<file path="config.mk">
export PLATFORM = ihp-sg13g2
export DESIGN_NAME = btn_alu_seq
export DESIGN_NICKNAME = d
export VERILOG_FILES = /design/src/rtl/btn_alu_seq.sv
export SDC_FILE = /design/constraint.sdc
export NUM_CORES = 1
export LEC_CHECK = 0
export BUFFER_PORTS_ARGS = -buffer_cell sg13g2_buf_4
export CORE_MARGIN = 20
export CORE_UTILIZATION = 55
export DETAILED_ROUTE_END_ITERATION = 8
export PLACE_DENSITY = 0.84
export SLEW_MARGIN = 40
export SYNTH_ARGS = -nofsm -noshare
export SYNTH_HDL_FRONTEND = slang
export SYNTH_SLANG_ARGS = --single-unit
export TNS_END_PERCENT = 1
</file>
<file path="constraint.sdc">
create_clock -name clk -period 2.3 [get_ports clk]
set_clock_uncertainty 0.05 [all_clocks]
set_input_delay 0.46 -clock clk [delete_from_list [all_inputs] [get_ports clk]]
set_output_delay 0.46 -clock clk [all_outputs]
set_load 0.02 [all_outputs]
</file>
<file path="src/rtl/btn_alu_seq.sv">
`default_nettype none
// =============================================================================
// Module   : btn_alu_seq
// Brief    : Push-button ALU: debounced op-select/execute buttons, 8 ops with
//            iterative shift-add multiply. Macro ALU_OVF_EN adds port ovf.
// Revision : 1.0 - initial release
// =============================================================================
module btn_alu_seq #(
  parameter int WIDTH     = 4,
  parameter int DB_CYCLES = 16
) (
  input  logic             clk,
  input  logic             rst,
  input  logic             btn_op_n,
  input  logic             btn_exec_n,
  input  logic [WIDTH-1:0] opa,
  input  logic [WIDTH-1:0] opb,
  output logic [WIDTH-1:0] led_n,
  output logic [2:0]       led_op_n,
  output logic             carry,
  output logic             zero,
  output logic             busy,
  output logic             done
`ifdef ALU_OVF_EN
  ,
  output logic             ovf
`endif
);

  localparam int CW  = $clog2(DB_CYCLES + 1);
  localparam int MW  = $clog2(WIDTH + 1);
  localparam int MSB = WIDTH - 1;

  localparam logic [CW-1:0] C_DB_LAST   = CW'(DB_CYCLES - 1);
  localparam logic [MW-1:0] C_ITER_LAST = MW'(WIDTH - 1);

  localparam logic [1:0] ST_IDLE = 2'd0;
  localparam logic [1:0] ST_EXEC = 2'd1;
  localparam logic [1:0] ST_MULT = 2'd2;
  localparam logic [1:0] ST_DONE = 2'd3;

  localparam logic [2:0] OP_ADD = 3'd0;
  localparam logic [2:0] OP_SUB = 3'd1;
  localparam logic [2:0] OP_AND = 3'd2;
  localparam logic [2:0] OP_OR  = 3'd3;
  localparam logic [2:0] OP_XOR = 3'd4;
  localparam logic [2:0] OP_SHL = 3'd5;
  localparam logic [2:0] OP_SHR = 3'd6;
  localparam logic [2:0] OP_MUL = 3'd7;

  // Button index 0 = op select, 1 = execute.
  logic [1:0] w_raw_n;
  logic [1:0] w_press;

  assign w_raw_n = {btn_exec_n, btn_op_n};

  for (genvar gi = 0; gi < 2; gi++) begin : g_btn
    logic [1:0]    r_sync;
    logic          r_level;
    logic [CW-1:0] r_cnt;
    logic          r_press;

    always_ff @(posedge clk or posedge rst) begin
      if (rst) begin
        r_sync  <= 2'b11;
        r_level <= 1'b1;
        r_cnt   <= '0;
        r_press <= 1'b0;
      end else begin
        r_sync  <= {r_sync[0], w_raw_n[gi]};
        r_press <= 1'b0;
        if (r_sync[1] == r_level) begin
          r_cnt <= '0;
        end else if (r_cnt == C_DB_LAST) begin
          r_cnt   <= '0;
          r_level <= r_sync[1];
          // Only a high-to-low flip of the accepted level is a press.
          r_press <= r_level;
        end else begin
          r_cnt <= r_cnt + 1'b1;
        end
      end
    end

    assign w_press[gi] = r_press;
  end

  logic [1:0]         r_state;
  logic [2:0]         r_op_sel;
  logic [2:0]         r_op;
  logic [WIDTH-1:0]   r_a;
  logic [WIDTH-1:0]   r_b;
  logic [WIDTH-1:0]   r_result;
  logic               r_carry;
  logic               r_zero;
  logic [2*WIDTH-1:0] r_acc;
  logic [2*WIDTH-1:0] r_mcand;
  logic [WIDTH-1:0]   r_mplier;
  logic [MW-1:0]      r_iter;

  logic [WIDTH:0]     w_sum;
  logic [WIDTH:0]     w_diff;
  logic [WIDTH-1:0]   w_alu_res;
  logic               w_alu_carry;
  logic [2*WIDTH-1:0] w_acc_next;

  assign w_sum  = {1'b0, r_a} + {1'b0, r_b};
  // Extra top bit of the widened difference is the borrow (A < B).
  assign w_diff = {1'b0, r_a} - {1'b0, r_b};

  always_comb begin
    w_alu_res   = '0;
    w_alu_carry = 1'b0;
    case (r_op)
      OP_ADD: begin
        w_alu_res   = w_sum[WIDTH-1:0];
        w_alu_carry = w_sum[WIDTH];
      end
      OP_SUB: begin
        w_alu_res   = w_diff[WIDTH-1:0];
        w_alu_carry = w_diff[WIDTH];
      end
      OP_AND: w_alu_res = r_a & r_b;
      OP_OR:  w_alu_res = r_a | r_b;
      OP_XOR: w_alu_res = r_a ^ r_b;
      OP_SHL: begin
        w_alu_res   = {r_a[WIDTH-2:0], 1'b0};
        w_alu_carry = r_a[MSB];
      end
      OP_SHR: begin
        w_alu_res   = {1'b0, r_a[WIDTH-1:1]};
        w_alu_carry = r_a[0];
      end
      default: begin
        w_alu_res   = '0;
        w_alu_carry = 1'b0;
      end
    endcase
  end

`ifdef ALU_OVF_EN
  logic w_alu_ovf;
  logic r_ovf;

  always_comb begin
    w_alu_ovf = 1'b0;
    if (r_op == OP_ADD) begin
      w_alu_ovf = (r_a[MSB] == r_b[MSB]) && (w_sum[MSB] != r_a[MSB]);
    end else if (r_op == OP_SUB) begin
      w_alu_ovf = (r_a[MSB] != r_b[MSB]) && (w_diff[MSB] != r_a[MSB]);
    end
  end

  assign ovf = r_ovf;
`endif

  assign w_acc_next = r_acc + (r_mplier[0] ? r_mcand : {2*WIDTH{1'b0}});

  always_ff @(posedge clk or posedge rst) begin
    if (rst) begin
      r_state  <= ST_IDLE;
      r_op_sel <= 3'd0;
      r_op     <= 3'd0;
      r_a      <= '0;
      r_b      <= '0;
      r_result <= '0;
      r_carry  <= 1'b0;
      r_zero   <= 1'b0;
      r_acc    <= '0;
      r_mcand  <= '0;
      r_mplier <= '0;
      r_iter   <= '0;
`ifdef ALU_OVF_EN
      r_ovf    <= 1'b0;
`endif
    end else begin
      // Op presses are honoured only while idle, even alongside an exec press.
      if (w_press[0] && (r_state == ST_IDLE)) begin
        r_op_sel <= r_op_sel + 3'd1;
      end

      case (r_state)
        ST_IDLE: begin
          if (w_press[1]) begin
            r_a      <= opa;
            r_b      <= opb;
            r_op     <= r_op_sel;
            r_acc    <= '0;
            r_mcand  <= {{WIDTH{1'b0}}, opa};
            r_mplier <= opb;
            r_iter   <= '0;
            r_state  <= (r_op_sel == OP_MUL) ? ST_MULT : ST_EXEC;
          end
        end
        ST_EXEC: begin
          r_result <= w_alu_res;
          r_carry  <= w_alu_carry;
          r_zero   <= (w_alu_res == '0);
`ifdef ALU_OVF_EN
          r_ovf    <= w_alu_ovf;
`endif
          r_state  <= ST_DONE;
        end
        ST_MULT: begin
          r_acc    <= w_acc_next;
          r_mcand  <= r_mcand << 1;
          r_mplier <= r_mplier >> 1;
          r_iter   <= r_iter + 1'b1;
          if (r_iter == C_ITER_LAST) begin
            r_result <= w_acc_next[WIDTH-1:0];
            r_carry  <= |w_acc_next[2*WIDTH-1:WIDTH];
            r_zero   <= (w_acc_next[WIDTH-1:0] == '0);
`ifdef ALU_OVF_EN
            r_ovf    <= 1'b0;
`endif
            r_state  <= ST_DONE;
          end
        end
        ST_DONE: r_state <= ST_IDLE;
        default: r_state <= ST_IDLE;
      endcase
    end
  end

  assign led_n    = ~r_result;
  assign led_op_n = ~r_op_sel;
  assign carry    = r_carry;
  assign zero     = r_zero;
  assign busy     = (r_state != ST_IDLE);
  assign done     = (r_state == ST_DONE);

endmodule
`default_nettype wire

</file>
Word-level counts from Yosys, hierarchy flattened
Index checks and enable logic that the tools add are counted.
Widths: inputs -> output; s select.
Operators by class
  $add $sub $neg: 7
  equality and inequality tests: 17
  mux-type cells: 29
  bitwise operators: 7
  reductions and logical operators: 15
Operator list (number)
  $pmux 8 s2: 2
  $pmux 4 s7: 1
  $mux 8: 3
  $mux 5: 4
  $pmux 4 s2: 2
  $eq 3x3->1 const B: 4
  $reduce_and 2->1: 6
  $add 5x1->5 const B: 2
  $eq 5x4->1 const B: 2
  $eq 3x2->1 const B: 3
  $add 8x8->8: 1
  $logic_not 4->1: 2
  $mux 4: 2
  $pmux 2 s4: 1
  $add 3x1->3 const B: 2
  $mux 1: 6
  $mux 2: 3
  $pmux 3 s2: 1
  $reduce_bool 2->1: 3
  $add 4x4->5: 1
  $sub 4x4->5: 1
  $and 4x4->4: 1
  $eq 2x2->1 const B: 2
  $ne 2x2->1 const B: 2
  other kinds (15): 18
Storage, ports and cells
  register bits after elaboration: 63
  bits of input ports: 12
  output and inout bits: 11
  logic and storage cells: 95

Longest topological paths before layout
Gate-level depths: netlist (run 1).
  depth after elaboration: 5
  depth in mapped cells: 10
  depth with buffers taken out: 9

Worst setup path before layout (run 1)
OpenSTA, ideal clock, no wires.
  kind: register to register
  start point: reg r_mcand[1]
  end point: reg r_carry, in the netlist carry
  library setup time: 0.138 ns
  arrival: 1.373 ns
  setup slack: 0.739 ns
  stages on the path, launching flop included: 11
  buffers on the path: 1
  cell sequence: dfrbpq_1 > a22oi_1 > or4_1 > a221oi_1 > buf_2 > a21oi_2 > o21ai_1 > a221oi_1 > mux2_1 > xnor2_1 > a221oi_1
On the way
  cells in the longest elaborated chain, start to end: 5
RTL lines
  start, declared: RTL line 97  | logic [2*WIDTH-1:0] r_mcand;
  start signal, assigned: RTL line 189  | r_mcand <= {{WIDTH{1'b0}}, opa};
  start signal, assigned: RTL line 206  | r_mcand <= r_mcand << 1;
  $mux 8: RTL line 157  | assign w_acc_next = r_acc + (r_mplier[0] ? r_mcand : {2*WIDTH{1'b0}});
  $add 8x8->8: RTL line 157
  $reduce_or 4->1: RTL line 211  | r_carry <= |w_acc_next[2*WIDTH-1:WIDTH];
  $mux 1: RTL line 209  | if (r_iter == C_ITER_LAST) begin
  $pmux 1 s2: RTL line 182  | case (r_state)
  end signal, assigned: RTL line 197  | r_carry <= w_alu_carry;
  end signal, assigned: RTL line 211
  end, declared: RTL line 94  | logic r_carry;
Every way passes these cells. The select of a mux whose other input is x is not followed.
A chain may end at the register's enable or synchronous reset.

Worst setup path in the final report (run 1)
Ends and elaborated chain as after synthesis.

==> summary.txt, run 1 <==
Outcome
  – Run status: finished, violations left
  – Failing checks: max-fanout violations

Worst setup path
  – Startpoint types: flop
  – CP endpoint kind: flop
  – Worst reg2reg startpoint: r_mcand[1]
  – Critical Path RT: 2430 ps
  – CP Cell Sequence: a22oi_1 > or4_1 > a221oi_1 > nand4_1 > o21ai_1 > a221oi_1 > mux2_1 > xnor2_1 > a221oi_1
  – Worst r2r dst: carry
  – Arr. time, crit path: 2100 ps
  – Maximum fanout along the worst path: 7
  – Delay of the slowest critical-path stage: 410 ps
  – Reg2Reg Setup Slack: 330 ps
  – FF-to-FF path depth: 9
  – CP dominant cell by count: a221oi_1
  – WS Path Type: flop to flop
  – Critical path's slowest cell: a221oi_1

Run
  – Max-cap violations: 0

Hold path
  – Worst Hold End: g_btn[0].r_sync[1]
  – Min-Delay Path Class: flop to flop
  – HP Start: g_btn[0].r_sync[0]
  – Hold depth: 0

STA
  – Final Cycle Share: 0.856
  – Crit path time final: 1970 ps
  – Fmax: 508 MHz
  – Worst-Margin Slew: 488 ps
  – Setup Viol. Count Final: 0
  – Final hold violations: 0
  – Hold WS: 143 ps
  – RSZ-0062 raised after global routing: no
  – Setup TNS: 0 ps
  – Max-fanout violation count: 1
  – Final Max Slew Viols: 0
  – Rel. slew slack: 0.805

Logic synthesis
  – Area of the mapped netlist: 6290 sq um
  – Top cell type's share of synthesized area: 0.491
  – Avg Inst Size Synth: 15.8 sq um
  – Largest cells by area after synthesis: dfrbpq_1 49%, o21ai_1 5.3%, mux2_1 5.2%
  – Syn nets: 411
  – Sequential share of the synthesized area: 0.491
  – Flops & latches, synth: 63
  – Synth warnings: 1
  – Post-synthesis cell type with the largest combined area: dfrbpq_1
  – Unique cell type count in the Yosys netlist: 27
  – Post-synthesis cell count: 399

Detailed routing
  – Metal4 wire len: 427 um
  – Via count: 2,932
  – Via/cell ratio: 6.53
  – Metal3 WL post-DR: 4.48 mm
  – Drt total wl: 10.5 mm
  – Drt first pass iters: 4
  – DRT Metal2 WL: 5.57 mm
  – DRC: 0
  – Routed wire per std cell: 23.4 um
  – 1st-iter DRT viols: 211
  – Antenna viol nets, final: 0

Finish
  – Final Util: 0.650
  – Share of layout cells above drive strength 1: 0.0891
  – Commonest non-fill, non-tap cell in the layout: dfrbpq_1
  – Multi-input gate area: 2870 sq um
  – Most frequent cells in the layout: 63 x dfrbpq_1, 38 x inv_1, 37 x o21ai_1, 37 x nand2_1, 35 x nor2_1
  – FF+latch area: 3090 sq um
  – P&R area growth vs syn: 12.4%
  – Antenna diodes: 0
  – Layout Nets: 462
  – Fillers: 538

Power
  – Worst vdd ir: 5.77 mV
  – PwrDens: 364 nW/um^2
  – Total power: 0.00257 W
  – Leakage: 278 nW

Global route
  – Tot GR Track Use: 0.0711
  – Number of antenna violations at the first check in global routing: 0
  – First-pass GRT wire length: 17.6 mm
  – Gr ovfl total: 0
  – Vias in the first global route: 2,959
  – Largest net degree at the start of global routing: 17

Clocking
  – Clock input transition at the sequential cells of the worst setup and hold paths: 30 ps
  – Post-CTS sizing: 0
  – Hold buffers post-CTS: 0
  – CTS max path bufs: 2
  – CTS Buf Count: 17
  – CTS root buf: buf_4
  – Clk Latency, worst-skew pair: 330 ps
  – Clock Sinks: 63
  – Postcts setup bufs: 0
  – CTS tree: done
  – H-tree depth: 4

Die
  – Top-Level Pins: 23
  – Die Y: 147 um
  – Tap cells: 0
  – Row count: 27
  – Die area: 21,600 sq um
  – Die width: 147 um
  – Initial core utilization: 0.579
  – Area of the core: 10,900 sq um

Placed design
  – Port Buffers: 22
  – Final HPWL DP: 7.89 mm
  – Gpl congestion: 0.488
[cell families after synthesis]
family	count (synthesis)	share of synthesized area
multiplexers	18	0.0519
flip-flops	63	0.491
AND/OR/NAND/NOR	141	0.189
AO/OA/AOI/OAI	96	0.153
XOR/XNOR	27	0.0623
buffers and inverters	54	0.0533
[cell usage after synthesis]
master     n
nor2b_1    7
o21ai_1   37
inv_1     37
buf_4      1
buf_2      2
a22oi_1   14
or3_1      2
a21oi_2    1
nor2_1    35
xnor2_1   15
or2_1      4
buf_1     14
nand2_1   37
mux2_1    18
dfrbpq_1  63
xor2_1    12
nor4_1     2
a21o_1     4
a21oi_1   31
nand3_1   13
a221oi_1   9
nor3_1    11
or4_1      1
nand4_1   10
nand2b_1   5
and2_1    13
nand3b_1   1
[power by group]
part / total, W / internal [W] / switching (W)
Clock: 0.000817 / 0.000524 / 0.000293
Combinational: 0.000172 / 0.0000696 / 0.000103
Sequential: 0.00158 / 0.00154 / 0.0000386
Total: 0.00257 / 0.00214 / 0.000434
[layer usage]
metal / GRT usage / part of all wire / vias up
Metal5: 0 / 0.0013 / -
Metal4: 0.00107 / 0.041 / 2
Metal3: 0.109 / 0.43 / 86
Metal2: 0.184 / 0.53 / 1326
Metal1: - / - / 1518
[flip-flops by register name, summed over array words and instances (netlist names)]
signal	count
r_mcand	8
r_result	4
carry	1
g_btn.r_sync	4
r_iter	3
g_btn.r_press	2
r_state	2
g_btn.r_cnt	10
r_op_sel	3
r_a	4
r_acc	8
r_b	4
r_op	3
zero	1
g_btn.r_level	2
r_mplier	4
[worst max-delay path, delay by kind of cell, from the launching register on]
kind | cells | cell delay, ps
DFF | 1 | 230
muxes | 1 | 170
and+or+nand+nor | 2 | 450
AOI/OAI and AO/OA | 5 | 810
xor gates and xnor gates | 1 | 100
[worst max path at each step]
stage,from,end,slack [ps],depth (start not counted)
3_3_place_gp,r_mcand[1],carry,490,9
3_5_place_dp,r_mcand[1],carry,350,9
4_1_cts,r_mcand[1],carry,340,9
6_report,r_mcand[1],carry,330,9
5_1_grt,r_mcand[0],carry,180,9
2_1_floorplan,rst,carry,480,1
[metrics by stage]
step                      setup slack (ps)  instances  cell area [sq um]
after floorplan                        478        399               6290
after global placement                 493        431               6670
after detailed placement               352        431               6670
after CTS                              336        449               7070
after global routing                   177        449               7070
final                                  331        449               7070
[layout make-up]
class                      count  share of cell area
clock buffer                  17              0.0554
clock inverter                 1            0.000770
inverter                      37              0.0285
multi-input combinational    282               0.406
sequential                    63               0.436
timing repair buffer          49              0.0729
(Power assumes the default switching activity.)
==> run 2: changes to the inputs <==
==> constraint.sdc (replaced) <==
create_clock -name clk -period 2.3 [get_ports clk]
set_clock_uncertainty 0.05 [all_clocks]
set_input_delay 0.23 -clock clk [delete_from_list [all_inputs] [get_ports clk]]
set_output_delay 0.23 -clock clk [all_outputs]
set_load 0.02 [all_outputs]
==> summary.txt, run 2 (synthesized netlist as in run 1, its figures left out) <==
STA
  – Max-fanout violation count: 1
  – Worst-Margin Slew: 448 ps
  – RSZ-0062 raised after global routing: no
  – Final Max Slew Viols: 0
  – Final hold violations: 0
  – Setup TNS: 0 ps
  – Final Cycle Share: 0.825
  – Fmax: 527 MHz
  – Final setup margin: 403 ps
  – Rel. slew slack: 0.821
  – Setup Viol. Count Final: 0
  – Crit path time final: 1900 ps

Clocking
  – CTS Buf Count: 17
  – H-tree depth: 4
  – CTS tree: done
  – Clk Latency, worst-skew pair: 330 ps
  – Post-CTS sizing: 0
  – CTS root buf: buf_4
  – CTS max path bufs: 2
  – Clock input transition at the sequential cells of the worst setup and hold paths: 30 ps
  – Clock Sinks: 63

Finish
  – Largest registers: g_btn.r_cnt x10, r_acc x8, r_mcand x8
  – Antenna diodes: 0
  – Fillers: 531
  – Share of layout cells above drive strength 1: 0.0911
  – P&R area growth vs syn: 12.8%
  – Final std cells w/o fill: 450
  – Final Util: 0.653
  – Design Area, Final: 7100 sq um
  – Layout Nets: 463
  – Max reg flops: 10
  – Largest Register: g_btn.r_cnt
  – Most frequent cells in the layout: 63 x dfrbpq_1, 38 x inv_1, 37 x o21ai_1, 37 x nand2_1, 35 x nor2_1
  – Commonest non-fill, non-tap cell in the layout: dfrbpq_1

Die
  – Die width: 147 um
  – Initial core utilization: 0.579
  – Die Y: 147 um
  – Tap cells: 0
  – Area of the core: 10,900 sq um
  – Row count: 27
  – Die area: 21,600 sq um
  – Top-Level Pins: 23

Placed design
  – Port Buffers: 22
  – Gpl congestion: 0.487
  – Cells after DPL: 430
  – Post-DP Area: 6670 sq um
  – Final HPWL DP: 7.67 mm
  – Dpl ws: 418 ps

Outcome
  – Failing checks: max-fanout violations
  – Run status: finished, violations left

Global route
  – Number of antenna violations at the first check in global routing: 0
  – Tot GR Track Use: 0.0671
  – Gr ovfl total: 0
  – First-pass GRT wire length: 16.8 mm
  – Vias in the first global route: 2,929
  – Largest net degree at the start of global routing: 17

Detailed routing
  – Top layer in use: Metal4
  – Antenna viol nets, final: 0
  – DRC: 0
  – Via count: 2,922
  – Drt total wl: 10.1 mm
  – Drt first pass iters: 4
  – Metal4 wire len: 466 um
  – Metal3 WL post-DR: 4.40 mm
  – 1st-iter DRT viols: 209
  – Via/cell ratio: 6.49
  – Routed wire per std cell: 22.3 um
  – DRT Metal2 WL: 5.19 mm

Worst setup path
  – Critical Path RT: 2440 ps
  – Startpoint types: flop
  – Arr. time, crit path: 2030 ps
  – CP endpoint kind: flop
  – WS Path Type: flop to flop
  – Maximum fanout along the worst path: 7

Run
  – Max-cap violations: 0

Power
  – PwrDens: 361 nW/um^2
  – Leakage: 280 nW
  – Worst vdd ir: 2.76 mV

Hold path
  – Min-Delay Path Class: input pin to flop
## run 2: path summary, 6_finish.rpt
kind                                       to  cells past startpoint  slack [ps]                from
min in group asynchronous   g_btn[1].r_cnt[2]                      2         150                 rst
hold / removal                         r_b[1]                      2          50              opb[1]
max in group asynchronous         r_result[2]                      5        1360                 rst
hold reg to reg            g_btn[0].r_sync[1]                      0         140  g_btn[0].r_sync[0]
setup / recovery                        carry                      9         400          r_mcand[0]
setup reg to reg                        carry                      9         400          r_mcand[0]
## run 2: area by class of cell
class	instances	area [sq um]	area share
Sequential cell	63	3090	0.435
Timing Repair Buffer	50	543	0.0764
Clock inverter	1	5.44	0.000767
Inverter	37	201	0.0284
Multi-Input combinational cell	282	2870	0.404
Clock buffer	17	392	0.0552
## run 2: what timing repair did
item,in CTS,in global routing
setup buffers,0,0
endpoints found under the hold margin,2,0
hold buffers,2,0
## run 2: power breakdown
part           internal [W]  switching [W]
Clock              0.000524       0.000290
Sequential          0.00154      0.0000378
Combinational     0.0000713      0.0000979
## run 2: worst max-delay path: stages, from the launching register on
cell	delay, ps
dfrbpq_1	240
a22oi_1	120
or4_1	240
a221oi_1	390
a21oi_2	140
o21ai_1	110
a221oi_1	100
mux2_1	170
xnor2_1	100
a221oi_1	120
## run 2: metal layers
| layer | track usage | vias up |
|---|---|---|
| Metal2 | 0.177 | 1304 |
| Metal1 | - | 1526 |
| Metal3 | 0.101 | 92 |
| Metal5 | 0 | - |
| Metal4 | 0 | 0 |
## run 2: stage by stage
step,hold slack [ps],total power (W)
final,49.6,0.00256
after global routing,26.7,0.00265
after CTS,38.7,0.00258
after detailed placement,136,0.00176
after global placement,135,0.00175
after floorplan,134,0.00171
